==> src/rtl/chan_mux_pkg.sv <==
// Shared encodings and sizing helpers for the scanning channel multiplexer.
package chan_mux_pkg;

  localparam logic MODE_MAN  = 1'b0;
  localparam logic MODE_SCAN = 1'b1;

  typedef enum logic {
    S_MAN  = 1'b0,
    S_SCAN = 1'b1
  } state_e;

  // Index width for a range of n values, never narrower than one bit.
  function automatic int sel_width(input int n);
    return (n > 2) ? $clog2(n) : 1;
  endfunction

endpackage

==> src/rtl/chan_next_find.sv <==
// Circular search for the next enabled channel strictly after cur.
// Returns cur unchanged when no channel is enabled.
module chan_next_find
  import chan_mux_pkg::*;
#(
  parameter int N  = 8,
  parameter int SW = sel_width(N)
) (
  input  logic [SW-1:0] cur,
  input  logic [N-1:0]  en_mask,
  output logic [SW-1:0] nxt,
  output logic          any_en,
  output logic          wrapped
);

  logic          hi_found;
  logic          lo_found;
  logic [SW-1:0] hi_idx;
  logic [SW-1:0] lo_idx;

  // Lowest enabled index above cur wins; otherwise the search wraps to the lowest enabled index.
  always_comb begin
    hi_found = 1'b0;
    lo_found = 1'b0;
    hi_idx   = '0;
    lo_idx   = '0;
    for (int i = 0; i < N; i++) begin
      if (en_mask[i]) begin
        if (!hi_found && (SW'(i) > cur)) begin
          hi_idx   = SW'(i);
          hi_found = 1'b1;
        end
        if (!lo_found) begin
          lo_idx   = SW'(i);
          lo_found = 1'b1;
        end
      end
    end
  end

  always_comb begin
    any_en  = |en_mask;
    wrapped = !hi_found && lo_found;
    if (hi_found) begin
      nxt = hi_idx;
    end else if (lo_found) begin
      nxt = lo_idx;
    end else begin
      nxt = cur;
    end
  end

endmodule

==> src/rtl/chan_mux_scan.sv <==
// N-channel registered multiplexer with manual select and an auto-scan mode
// that dwells DWELL cycles on each enabled channel.
module chan_mux_scan
  import chan_mux_pkg::*;
#(
  parameter  int W     = 8,
  parameter  int N     = 8,
  parameter  int DWELL = 4,
  localparam int SW    = sel_width(N)
) (
  input  logic           CLK,
  input  logic           RST,
  input  logic [W*N-1:0] DIN,
  input  logic [SW-1:0]  SEL,
  input  logic           MODE,
  input  logic [N-1:0]   EN_MASK,
  input  logic           HOLD,
  output logic [W-1:0]   Y,
  output logic [SW-1:0]  Y_CH,
  output logic           Y_VLD,
  output logic           WRAP
);

  localparam int CW = sel_width(DWELL);

  state_e        state_q, state_d;
  logic [SW-1:0] ptr_q, ptr_d;
  logic [CW-1:0] cnt_q, cnt_d;
  logic [W-1:0]  y_q, y_d;
  logic [SW-1:0] y_ch_q, y_ch_d;
  logic          y_vld_q, y_vld_d;
  logic          wrap_q, wrap_d;

  logic          sel_ok;
  logic [W-1:0]  sel_data;
  logic          ptr_en;
  logic [W-1:0]  ptr_data;
  logic [SW-1:0] find_cur;
  logic [SW-1:0] find_nxt;
  logic          find_any;
  logic          find_wrapped;

  // In manual mode the search starts from the channel on Y (scan entry);
  // in scan mode it starts from the pointer (dwell expiry or masked-off channel).
  assign find_cur = (state_q == S_SCAN) ? ptr_q : y_ch_q;

  chan_next_find #(.N(N), .SW(SW)) u_find (
    .cur     (find_cur),
    .en_mask (EN_MASK),
    .nxt     (find_nxt),
    .any_en  (find_any),
    .wrapped (find_wrapped)
  );

  // Out-of-range SEL matches no channel, so it reads as not selectable.
  always_comb begin
    sel_ok   = 1'b0;
    sel_data = '0;
    ptr_en   = 1'b0;
    ptr_data = '0;
    for (int i = 0; i < N; i++) begin
      if (SEL == SW'(i)) begin
        sel_ok   = EN_MASK[i];
        sel_data = DIN[i*W +: W];
      end
      if (ptr_q == SW'(i)) begin
        ptr_en   = EN_MASK[i];
        ptr_data = DIN[i*W +: W];
      end
    end
  end

  always_ff @(posedge CLK) begin
    if (RST) begin
      state_q <= S_MAN;
      ptr_q   <= '0;
      cnt_q   <= '0;
      y_q     <= '0;
      y_ch_q  <= '0;
      y_vld_q <= 1'b0;
      wrap_q  <= 1'b0;
    end else begin
      state_q <= state_d;
      ptr_q   <= ptr_d;
      cnt_q   <= cnt_d;
      y_q     <= y_d;
      y_ch_q  <= y_ch_d;
      y_vld_q <= y_vld_d;
      wrap_q  <= wrap_d;
    end
  end

  always_comb begin
    state_d = state_q;
    if (!HOLD) begin
      state_d = (MODE == MODE_SCAN) ? S_SCAN : S_MAN;
    end
  end

  // Valid semantics: Y_VLD is high for exactly the cycles in which Y/Y_CH carry
  // a fresh sample of an enabled channel; there is no back-pressure, the
  // consumer must take the word in that cycle. Y/Y_CH keep their last value otherwise.
  always_comb begin
    ptr_d   = ptr_q;
    cnt_d   = cnt_q;
    y_d     = y_q;
    y_ch_d  = y_ch_q;
    y_vld_d = 1'b0;
    wrap_d  = 1'b0;
    if (!HOLD) begin
      if (state_q == S_MAN) begin
        if (sel_ok) begin
          y_d     = sel_data;
          y_ch_d  = SEL;
          y_vld_d = 1'b1;
        end
        if (MODE == MODE_SCAN) begin
          ptr_d = find_nxt;
          cnt_d = '0;
        end
      end else if (!find_any) begin
        cnt_d = '0;
      end else if (!ptr_en) begin
        ptr_d  = find_nxt;
        cnt_d  = '0;
        wrap_d = find_wrapped;
      end else begin
        y_d     = ptr_data;
        y_ch_d  = ptr_q;
        y_vld_d = 1'b1;
        if (cnt_q == CW'(DWELL - 1)) begin
          ptr_d  = find_nxt;
          cnt_d  = '0;
          wrap_d = find_wrapped;
        end else begin
          cnt_d = cnt_q + CW'(1);
        end
      end
    end
  end

  assign Y     = y_q;
  assign Y_CH  = y_ch_q;
  assign Y_VLD = y_vld_q;
  assign WRAP  = wrap_q;

endmodule

==> config.mk <==
export PLATFORM = ihp-sg13g2
export DESIGN_NAME = chan_mux_scan
export DESIGN_NICKNAME = d
export VERILOG_FILES = /design/src/rtl/chan_mux_pkg.sv /design/src/rtl/chan_next_find.sv /design/src/rtl/chan_mux_scan.sv
export SDC_FILE = /design/constraint.sdc
export NUM_CORES = 1
export LEC_CHECK = 0
export BUFFER_PORTS_ARGS = -buffer_cell sg13g2_buf_4
export CELL_PAD_IN_SITES_DETAIL_PLACEMENT = 0
export CELL_PAD_IN_SITES_GLOBAL_PLACEMENT = 1
export CORE_ASPECT_RATIO = 1.1
export CORE_MARGIN = 35
export CORE_UTILIZATION = 45
export DETAILED_ROUTE_END_ITERATION = 7
export HOLD_SLACK_MARGIN = 0.02
export PLACE_DENSITY_LB_ADDON = 0.1
export SYNTH_ARGS = -nofsm -noshare
export SYNTH_HDL_FRONTEND = slang
export SYNTH_SLANG_ARGS = --single-unit
==> constraint.sdc <==
create_clock -name CLK -period 1.95 [get_ports CLK]
set_input_delay 0.2925 -clock CLK [delete_from_list [all_inputs] [get_ports CLK]]
set_output_delay 0.2925 -clock CLK [all_outputs]
set_load 0.05 [all_outputs]
After elaboration in Yosys (flattened, before gate mapping)

Cells that the tools add are included.

Add/sub/neg operators: 1
Reduce and logical (&&, ||, !) cells: 24
Equal/unequal tests: 18
Bitwise gates (word level): 3
Order comparisons: 7
Mux-type cells: 110

Operators with widths:

| kind                                                  | number |
|---|---|
| two-way mux 8 bit                                     | 20 |
| two-way mux 3 bit                                     | 38 |
| two-way mux 1 bit                                     | 47 |
| == test 3 bit, second input constant                  | 8 |
| == test 3 x 2 -> 1 bit, second input constant         | 4 |
| > comparator 3 bit, first input constant              | 4 |
| two-way mux 2 bit                                     | 5 |
| AND reduction 4 bit                                   | 2 |
| OR reduction 8 bit                                    | 1 |
| logical AND 1 bit                                     | 7 |
| logical NOT 1 bit                                     | 7 |
| == test 3 x 1 -> 1 bit, second input constant         | 2 |
| > comparator 2 x 3 -> 1 bit, first input constant     | 2 |
| logical NOT 3 bit                                     | 2 |
| inequality test 2 x 1 -> 1 bit, second input constant | 2 |
| nonzero test 2 bit                                    | 2 |
| OR reduction 4 bit                                    | 1 |
| > comparator 1 x 3 -> 1 bit, first input constant     | 1 |
| inequality test 3 x 2 -> 1 bit, second input constant | 1 |
| NOT 1 bit                                             | 3 |
| adder 2 x 1 -> 2 bit, second input constant           | 1 |
| == test 2 bit, second input constant                  | 1 |
| AND reduction 2 bit                                   | 1 |
| OR reduction 2 bit                                    | 1 |

Input port bits: 79
Output and inout bits: 13
Logic and storage cells: 170
Bits in registers: 19

Depth between registers and ports, before layout

Gate-level depths: netlist (run 1).

Word-level depth: 33
Gate-level depth with buffers: 9
Gate-level depth less buffers: 6

By module

A second synthesis (run 1) with hierarchy kept.

Cells, all modules: 342
Area, all modules: 4,711.2 um2

Modules (own cells, without submodules):

| module         | area each (um2) | seq. area each (um2) | cells an instance | times used |
|---|---|---|---|---|
| chan_mux_scan  | 4,108.8         | 930.8                | 276               | 1 |
| chan_next_find | 602.4           | 0.0                  | 66                | 1 |

Worst setup path before layout (run 1)

OpenSTA, ideal clock, no wires.

Path kind: input to register
Start point: input EN_MASK[2]
End point: register y_q[2] (netlist: Y[2])
Required time: 1.826 ns
Library setup time: 0.124 ns
Arrival: 1.195 ns
Slack: 0.631 ns
Buffers on the path: 3
Stages on the path: 9
Cells stage by stage: buf_4 -> mux4_1 -> nand2_1 -> and2_1 -> a221oi_1 -> buf_4 -> buf_8 -> nand3_1 -> a21oi_2

Word-level cells in the longest chain between the ends: 8
Elaborated cells on any way between the ends: 17
Those cells by class: eq/ne (2); mux (12); reduce/logical (3)

RTL lines:

| item                                                                                  | RTL line                                 | RTL |
|---|---|---|
| start: declaration                                                                    | chan_mux_scan.sv:16                      | `input logic [N-1:0] EN_MASK,` |
| two-way mux 1 bit (on tied branches) (6 in series)                                    | chan_mux_scan.sv:66, chan_mux_scan.sv:62 |  |
| inequality test 2 x 1 -> 1 bit (no line) / nonzero test 2 bit (equally long branches) | --                                       |  |
| AND reduction 4 bit (no line) (*)                                                     | --                                       |  |
| end signal: assignment                                                                | chan_mux_scan.sv:86                      | `y_q <= y_d;` |
| end: declaration                                                                      | chan_mux_scan.sv:29                      | `logic [W-1:0] y_q, y_d;` |

Mark *: on every way between the ends. The rest lies on a longest branch, timed or not.
A chain may end at the register's enable or synchronous reset.

Final worst setup path (run 1)

Start point: register ptr_q[2]
End point: register y_q[0] (netlist: Y[0])

Word-level cells in the longest chain between the ends: 12
Elaborated cells on any way between the ends: 29
Those cells by class: eq/ne (8); mux (19); reduce/logical (2)

RTL lines:

| item                            | RTL line             | RTL |
|---|---|---|
| start: declaration              | chan_mux_scan.sv:27  | `logic [SW-1:0] ptr_q, ptr_d;` |
| start signal: assignment        | chan_mux_scan.sv:84  | `ptr_q <= ptr_d;` |
| logical NOT 3 bit               | chan_mux_scan.sv:66  | `if (ptr_q == SW'(i)) begin` |
| two-way mux 8 bit (8 in series) | chan_mux_scan.sv:66  |  |
| two-way mux 8 bit               | chan_mux_scan.sv:123 | `end else if (!ptr_en) begin` |
| two-way mux 8 bit               | chan_mux_scan.sv:121 | `end else if (!find_any) begin` |
| two-way mux 8 bit               | chan_mux_scan.sv:111 | `if (state_q == S_MAN) begin` |

Parallel ways exist; a longest one is shown, timed or not. The select of a mux whose other input is x is not followed.

==> impl_metrics.yaml, run 1 <==
timing:
  period_share_pct: 81.06
  tightest_slew_ps: 307.7
  grt_setup_unrepaired: "no"
  drv_fanout: 0
  clock-skew-final_ps: 5.455
  max-slew-margin-rel_pct: 87.73
  fin_ws_ps: 369.3
  setup_viol: 0
  setup_tns_ps: 0
  slew_violations: 0
  hold_viol_final: 0
  worst_hold_slack_ps: 248.6
  fmax_ghz: 0.6326
  timing.final.crit_period_ps: 1581
clocking:
  ctsResizeCount: 0
  post-cts-setup-buffers: 0
  cts_buffers: 5
  h-tree-depth: 2
  cts_tree: "done"
  clock_path_buffers: 2
  clkTransAtPathRegs_ps: 40
  numClockSinks: 19
  insertion_delay_ps: 190
  cts_root_buf: "buf_4"
  cts_hold_buf: 0
synth:
  yosysUniqueCellTypes: 35
  synthCells: 350
  synth-compound-area-share_pct: 20.46
  synthSimpleGateAreaFrac_pct: 27.53
  synth-main-ff-cell: "dfrbpq_1"
  synthesis.area_um2: 4839
  ys_seq_area_share_pct: 19.24
  yosys_register_bits: 19
  ys_warn_count: 1
  muxShareOfSynthArea_pct: 21.90
  synth-xor-area-share_pct: 0
  synth_comb_area_leader: "simple AND/OR/NAND/NOR gates"
  synth_area_per_cell_um2: 13.83
route:
  viasPerCell: 6.400
  vias: 2976
  wirelength_mm: 14.97
  route.metal4.wl_um: 339
  postRouteAntennaNets: 0
  wire_per_inst_um: 32.20
  first_pass_iters: 4
  wirelength_metal2_mm: 7.637
  first_iter_violations: 145
  drt_drc_violations_left: 0
  routed-wl-metal3_mm: 6.996
critical_path:
  arrival_ps: 1640
  end_kind: "register"
  cpPeakStageDelay_ps: 300
  crit_path_max_fanout: 8
  crit_path_top_delay_cell: "dfrbpq_1"
  startpoint_type: "register"
  cp_num_buf_inv: 2
  worstSetupPathType: "reg2reg"
  required_ps: 2010
  crit_family: "buffers and inverters"
  crit_chain: "buf_1 > buf_1 > nor2b_1 > a221oi_1 > a21oi_1 > or3_1 > nand3_1 > a21oi_1"
final_layout:
  antenna_cells: 0
  final_cell_mix: "buf_4 (96), a21oi_1 (32), mux2_1 (29), buf_1 (29), a22oi_1 (28)"
  syn_to_final_growth_pct: 27.52
  layout_commonest_cell: "buf_4"
  drive_gt1_share_pct: 23.23
  utilization_pct: 59.25
  nNetsFinal: 545
die:
  initial_core_util_pct: 46.46
  die_h_um: 178.8
  num_rows: 28
  die_w_um: 168.9
  ios: 92
  nWellTaps: 0
  core_area_um2: 10410
  dieArea_um2: 30190
global_route:
  overflow: 0
  grt_start_max_net_pins: 9
  antenna_found_initial: 0
  grt_pass1_vias: 3165
  track_usage_pct: 6.531
  grt_pass1_wl_mm: 22.29
power:
  totalPowerFinal_w: 0.001287
  irDropWorstVdd_mv: 1.979
  power_density_nw_per_um2: 208.6
  cellLeakagePower_nw: 299.5
placement:
  pre_cts_ws_ps: 263.6
  gp_congestion: 0.5591
  place_hpwl_mm: 12.90
  io_buffer_count: 91
hold_path:
  hold_class: "in2reg"
outcome:
  status: "complete, no violations"
flow_run:
  max-cap-violations: 0
[logic make-up after synthesis]
| logic type | Yosys count |
|---|---|
| other | 1 |
| AND/OR/NAND/NOR | 148 |
| buffers and inverters | 46 |
| multiplexers | 43 |
| AO/OA/AOI/OAI | 93 |
| flip-flops | 19 |
[registers in the layout, summed over array words and instances (netlist names)]
signal / count
cnt_q: 2
Y_CH: 3
Y_VLD: 1
ptr_q: 3
state_q: 1
Y: 8
WRAP: 1
[worst register-to-register path, stage by stage (launching register included)]
cell	delay (ps)
dfrbpq_1	300
buf_1	210
buf_1	210
nor2b_1	200
a221oi_1	130
a21oi_1	90
or3_1	120
nand3_1	90
a21oi_1	90
[synth_stat cells, types with 3 or more instances]
cell type  number  area (um2)
a21o_1          7       88.91
a21oi_1        32       290.3
a221oi_1       12       174.2
a22oi_1        28       303.8
and2_1         13       117.9
and3_1          4       50.80
buf_1           9       65.32
buf_2          10       90.72
buf_4           7       101.6
buf_8           6       141.5
dfrbpq_1       19       930.8
inv_1          11       59.88
mux2_1         29       526.2
mux4_1         14       533.4
nand2_1        26       188.7
nand2b_1       19       172.4
nand3_1        17       154.2
nand3b_1        3       38.10
nor2_1         24       174.2
nor2b_1        12       108.9
nor3_1          7       63.50
o21ai_1        13       117.9
or2_1           9       81.65
or3_1           4       50.80
[cell type report]
cell class / count / area, um2
Clock buffer: 5 / 72.58
Clock inverter: 1 / 5.443
Fill cell: 608 / 4244
Inverter: 13 / 74.39
Multi-Input combinational cell: 284 / 3382
Sequential cell: 19 / 930.8
Tie cell: 19 / 137.9
Timing Repair Buffer: 124 / 1568
[metal layers]
layer,global-route usage [%],vias to the layer above,share of wire [%]
Metal5,0,-,0
Metal4,0,0,2.3
Metal3,10.68,72,47
Metal2,16.03,1382,51
Metal1,-,1522,-
[metrics by stage]
| stage | cells | instance area (um2) |
|---|---|---|
| after floorplan | 368 | 4970 |
| after global placement | 459 | 6093 |
| after detailed placement | 459 | 6093 |
| after CTS | 465 | 6171 |
| after global routing | 465 | 6171 |
| final | 465 | 6171 |
[final timing paths]
path	start	end	slack, ps	cells past startpoint
setup / recovery	ptr_q[2]	Y[0]	370	8
hold / removal	RST	Y[7]	250	2
setup reg to reg	ptr_q[2]	Y[0]	370	8
hold reg to reg	cnt_q[1]	cnt_q[1]	300	2
[power by group]
part	internal (W)	switching [W]
sequential	0.000558	0.0000188
combinational	0.000271	0.000249
clock	0.0000959	0.0000944
total	0.000925	0.000362
Note: power is estimated with default switching activity, not from simulation.
==> run 2: changes to the inputs <==
Settings changed: CORE_UTILIZATION 45 to 37.
Clock period 1.95 ns to 1.4 ns, I/O delays scaled along.
==> impl_metrics.yaml, run 2 (synthesized netlist as in run 1, its figures left out) <==
die:
  dieArea_um2: 34010
  core_area_um2: 12360
  die_h_um: 189.9
  num_rows: 30
  nWellTaps: 0
  initial_core_util_pct: 39.16
  ios: 92
  die_w_um: 179.0
clocking:
  insertion_delay_ps: 190
  cts_buffers: 5
  numClockSinks: 19
  h-tree-depth: 2
  cts_hold_buf: 0
  cts_tree: "done"
  clock_path_buffers: 2
  clkTransAtPathRegs_ps: 40
  cts_root_buf: "buf_4"
final_layout:
  fill_cells: 765
  multi_input_area_um2: 3387
  largest_reg_flops: 8
  regArea_um2: 938.0
  antenna_cells: 0
  syn_to_final_growth_pct: 37.68
  drive_gt1_share_pct: 25.48
  layout_commonest_cell: "buf_4"
  final_cell_mix: "buf_4 (99), buf_1 (67), a21oi_1 (32), mux2_1 (29), a22oi_1 (28)"
  design_area_um2: 6662
  nNetsFinal: 602
timing:
  period_share_pct: 96.80
  worst_hold_slack_ps: 179.1
  tightest_slew_ps: 265.5
  slew_violations: 0
  clock-skew-final_ps: 4.204
  drv_fanout: 0
  hold_viol_final: 0
  timing.final.crit_period_ps: 1355
  fmax_ghz: 0.7379
  max-slew-margin-rel_pct: 89.41
  setup_viol: 0
route:
  wire_per_inst_um: 30.11
  postRouteAntennaNets: 0
  wirelength_mm: 15.72
  first_pass_iters: 4
  vias: 3181
  drt_drc_violations_left: 0
  viasPerCell: 6.094
  first_iter_violations: 126
critical_path:
  startpoint_type: "register"
  worstSetupPathType: "reg2reg"
  arrival_ps: 1420
  required_ps: 1460
  crit_path_max_fanout: 7
  end_kind: "register"
power:
  p_seq_share_pct: 43.6
  power.net_switching_w: 0.0005122
  swShare_pct: 27.65
  combPwrFrac_pct: 42.4
  cellLeakagePower_nw: 388.2
  p_int_w: 0.001340
  irDropWorstVdd_mv: 2.810
  clkPwrFrac_pct: 14.1
  power_density_nw_per_um2: 278.1
placement:
  gp_congestion: 0.5805
  place_hpwl_mm: 13.69
  dpl_cell_area_um2: 6485
  io_buffer_count: 91
global_route:
  grt_pass1_wl_mm: 23.23
  antenna_found_initial: 0
  grt_pass1_vias: 3323
  busiest_layer: "Metal2"
  use_metal3_pct: 10.41
  gr-usage-metal2_pct: 14.43
  overflow: 0
  track_usage_pct: 6.122
  grt_util_metal4_pct: 0
  grt_start_max_net_pins: 9
outcome:
  status: "complete, no violations"
hold_path:
  hold_class: "in2reg"
flow_run:
  max-cap-violations: 0
[run 2: changes by cell type in the layout (fill, tap and decap cells not counted), sizes merged]
cell	before	now
buf	129	186
[run 2: stage by stage]
step / instances / setup WS (ps) / TNS [ps] / total power, W / utilization (%)
after floorplan: 368 / 131.4 / 0 / 0.001297 / -
after global placement: 508 / -13.50 / -77.95 / 0.001572 / 52.48
after detailed placement: 508 / -59.38 / -400.5 / 0.001576 / 52.48
after CTS: 516 / 13.81 / 0 / 0.001849 / 53.30
after global routing: 522 / -11.70 / -43.23 / 0.001950 / 53.92
final: 522 / 44.75 / 0 / 0.001853 / 53.92
[run 2: final cells by class]
type	instances	share of cell area (%)
clock inverter	1	0.08170
tie	19	2.070
sequential	19	14.08
timing repair buffer	181	30.72
clock buffer	5	1.089
inverter	13	1.117
multi-input combinational	284	50.84
[run 2: worst paths after layout]
kind             from        to  slack (ps)  cells after the start
max reg2reg  ptr_q[2]      Y[2]          40                      8
min               RST      Y[3]         180                      2
min reg2reg  cnt_q[1]  cnt_q[1]         300                      2
max          ptr_q[2]      Y[2]          40                      8
[run 2: repair_timing]
item                       in CTS  in global routing
setup endpoints to repair      11                 14
setup buffers                   2                  7
pin swaps                       2                  8
cloned                          0                  0
resized for setup               4                  9
[run 2: power by group through the flow]
stage | sequential, W | combinational, W | clock (W)
4_1_cts | 0.000806 | 0.000768 | 0.000274
3_3_place_gp | 0.000812 | 0.000760 | 0
6_report | 0.000807 | 0.000785 | 0.000261
2_1_floorplan | 0.000838 | 0.000459 | 0
3_5_place_dp | 0.000812 | 0.000763 | 0
5_1_grt | 0.000809 | 0.000849 | 0.000292
[run 2: metal layers]
layer	vias to the layer above	wire [um]
Metal5	-	0
Metal2	1460	7533
Metal4	0	624
Metal3	79	7561
Metal1	1642	-
[run 2: worst max-delay path: stages (launching register included)]
cell and delay (ps):
dfrbpq_2 230, mux4_1 220, nand2_1 70, and2_2 110, a221oi_1 190, buf_4 180
buf_2 90, nand3_1 80, a21oi_2 60
==> run 3: changes to the inputs <==
Settings changed: CORE_UTILIZATION 37 to 38, CTS_BUF_LIST from default to sg13g2_buf_4, SYNTH_HIERARCHICAL from default to 1.
==> impl_metrics.yaml, run 3 <==
critical_path:
  r2r_cells: 9
  r2r-start: "state_q"
  arrival_ps: 1560
  end_kind: "register"
  required_ps: 1480
  crit_path_max_fanout: 5
  crit_start: "state_q"
  crit_chain: "mux2_2 > nand2b_1 > a21o_1 > a221oi_1 > buf_2 > or4_2 > nand4_1 > mux2_1 > and2_1"
  r2r_slack_ps: -80
  crit_family: "simple AND/OR/NAND/NOR gates"
  crit_path_top_delay_cell: "mux2_2"
  worstSetupPathType: "reg2reg"
  cp_num_buf_inv: 1
  setup.worst_path.end: "ptr_q[2]"
  cpPeakStageDelay_ps: 220
  startpoint_type: "register"
  cp.depth: 9
  rr_endpoint: "ptr_q[2]"
route:
  postRouteAntennaNets: 0
  drt_drc_violations_left: 0
  viasPerCell: 6.008
  wirelength_mm: 15.11
  vias: 3118
  first_iter_violations: 103
  wire_per_inst_um: 29.11
  first_pass_iters: 4
timing:
  fmax_ghz: 0.6768
  fin_ws_ps: -77.57
  tightest_slew_ps: 256.5
  drv_fanout: 0
  clock-skew-final_ps: 4.101
  slew_violations: 0
  grt_setup_unrepaired: "yes"
  period_share_pct: 105.5
  timing.final.crit_period_ps: 1478
  hold_viol_final: 0
  setup_viol: 4
  max-slew-margin-rel_pct: 89.77
  setup_tns_ps: -230.0
clocking:
  cts_root_buf: "buf_4"
  insertion_delay_ps: 190
  clkTransAtPathRegs_ps: 40
  cts_buffers: 5
  cts_hold_buf: 0
  cts_tree: "done"
  clock_path_buffers: 2
  numClockSinks: 19
  h-tree-depth: 2
global_route:
  track_usage_pct: 6.173
  grt_pass1_wl_mm: 22.69
  antenna_found_initial: 0
  grt_pass1_vias: 3274
  grt_start_max_net_pins: 9
  overflow: 0
synth:
  yosysUniqueCellTypes: 35
  yosys.area.top_type: "dfrbpq_1"
  synth-main-ff-cell: "dfrbpq_1"
  ys_seq_area_share_pct: 19.76
  netlist_top_cells_area: "dfrbpq_1 (20%), mux2_1 (13%), mux4_1 (9.7%), a221oi_1 (6.2%), a21oi_1 (5.6%)"
  synthTopCellsByCount: "mux2_1 (34), a21oi_1 (29), nor2_1 (25), nor2b_1 (24)"
  synthCells: 342
  ys_warn_count: 4
  synth_area_per_cell_um2: 13.78
  yosys_register_bits: 19
  synthesis.area_um2: 4712
  synth_top_cell_area_share_pct: 19.76
  synth_most_common_cell: "mux2_1"
die:
  core_area_um2: 12030
  dieArea_um2: 32910
  die_w_um: 176.2
  ios: 92
  num_rows: 30
  die_h_um: 186.8
  nWellTaps: 0
  initial_core_util_pct: 39.17
power:
  cellLeakagePower_nw: 374.4
  irDropWorstVdd_mv: 6.453
  power_density_nw_per_um2: 276.3
final_layout:
  nNetsFinal: 599
  layout_commonest_cell: "buf_4"
  syn_to_final_growth_pct: 41.05
  final_cell_mix: "buf_4 (98), buf_1 (68), mux2_1 (33), a21oi_1 (29), nor2b_1 (24)"
  utilization_pct: 55.25
  design_area_um2: 6646
  fill_cells: 732
  antenna_cells: 0
  largest_reg_flops: 8
  drive_gt1_share_pct: 24.86
hold_path:
  min_from: "HOLD"
  hold_class: "in2reg"
placement:
  io_buffer_count: 91
  gp_congestion: 0.5619
  place_hpwl_mm: 13.29
  pre_cts_ws_ps: -112.7
  dpl_cell_area_um2: 6488
flow_run:
  max-cap-violations: 0
outcome:
  status: "finished with violations"
  failed_checks: "setup timing"
run 3: cell count changes after synthesis, moves of 5 or more:
cell / delta
nand2b_1: -12
mux2_1: +5
a221oi_1: +8
buf_4: -5
nor2b_1: +12
inv_1: +11
or2_1: -6
nand3_1: -13
a22oi_1: -6
o21ai_1: +8
run 3: power by group:
group,total (W),switching (W),internal (W)
Combinational,0.000785,0.000369,0.000416
Sequential,0.000800,0.0000151,0.000785
Clock,0.000252,0.000118,0.000133
Total,0.00184,0.000502,0.00133
run 3: cells by family (layout without fill, tap and decap cells):
kind of cell / Yosys count / after routing / synth area share (%)
other: 1 / 19 / 0.1541
AOI/OAI and AO/OA: 99 / 99 / 22.78
DFF: 19 / 19 / 19.76
muxes: 46 / 46 / 22.80
buffers and inverters: 46 / 205 / 9.782
and+or+nand+nor: 131 / 131 / 24.73
run 3: through the flow:
| step | cells | hold WS, ps | total power [W] |
|---|---|---|---|
| after global placement | 508 | 330.7 | 0.001573 |
| after floorplan | 360 | 298.2 | 0.001301 |
| after global routing | 519 | 209.7 | 0.001938 |
| final | 519 | 216.1 | 0.001837 |
| after detailed placement | 508 | 331.4 | 0.001579 |
| after CTS | 518 | 202.2 | 0.001842 |
run 3: metal layers:
metal   GRT usage (%)  wire [um]  part of all wire, %  vias up
Metal5              0         39                 0.26        -
Metal4              0        505                  3.3        3
Metal3          9.852       6878                   46       76
Metal2          15.48       7685                   51     1415
Metal1              -          -                    -     1624
run 3: worst min path at each step:
stage / endpoint / slack, ps / cells after the start
floorplan: WRAP / 300 / 2
global placement: cnt_q[0] / 330 / 2
detailed placement: cnt_q[1] / 330 / 2
CTS: state_q / 200 / 3
global route: state_q / 210 / 3
finish: state_q / 220 / 3
run 3: worst register-to-register path: cells and delay by family, from the launching register on:
| kind | cells | stage delay (ps) |
|---|---|---|
| AO/OA/AOI/OAI | 2 | 290 |
| buffers and inverters | 1 | 130 |
| flip-flops | 1 | 210 |
| multiplexers | 2 | 350 |
| AND/OR/NAND/NOR | 4 | 390 |
run 3: timing repair:
| item | CTS | global route |
|---|---|---|
| resized for setup | 7 | 6 |
| setup buffers | 4 | 1 |
| setup endpoints to repair | 5 | 10 |
| pin swaps | 4 | 5 |
run 3: final cells by class:
| class | instances | area [um2] | area share [%] |
|---|---|---|---|
| tie cells | 19 | 137.9 | 2.075 |
| multi-input cells | 276 | 3329 | 50.10 |
| inverters | 22 | 121.6 | 1.829 |
| clock inverters | 1 | 5.443 | 0.08190 |
| repair buffers | 177 | 2047 | 30.79 |
| flip-flops and latches | 19 | 932.6 | 14.03 |
| clock buffers | 5 | 72.58 | 1.092 |
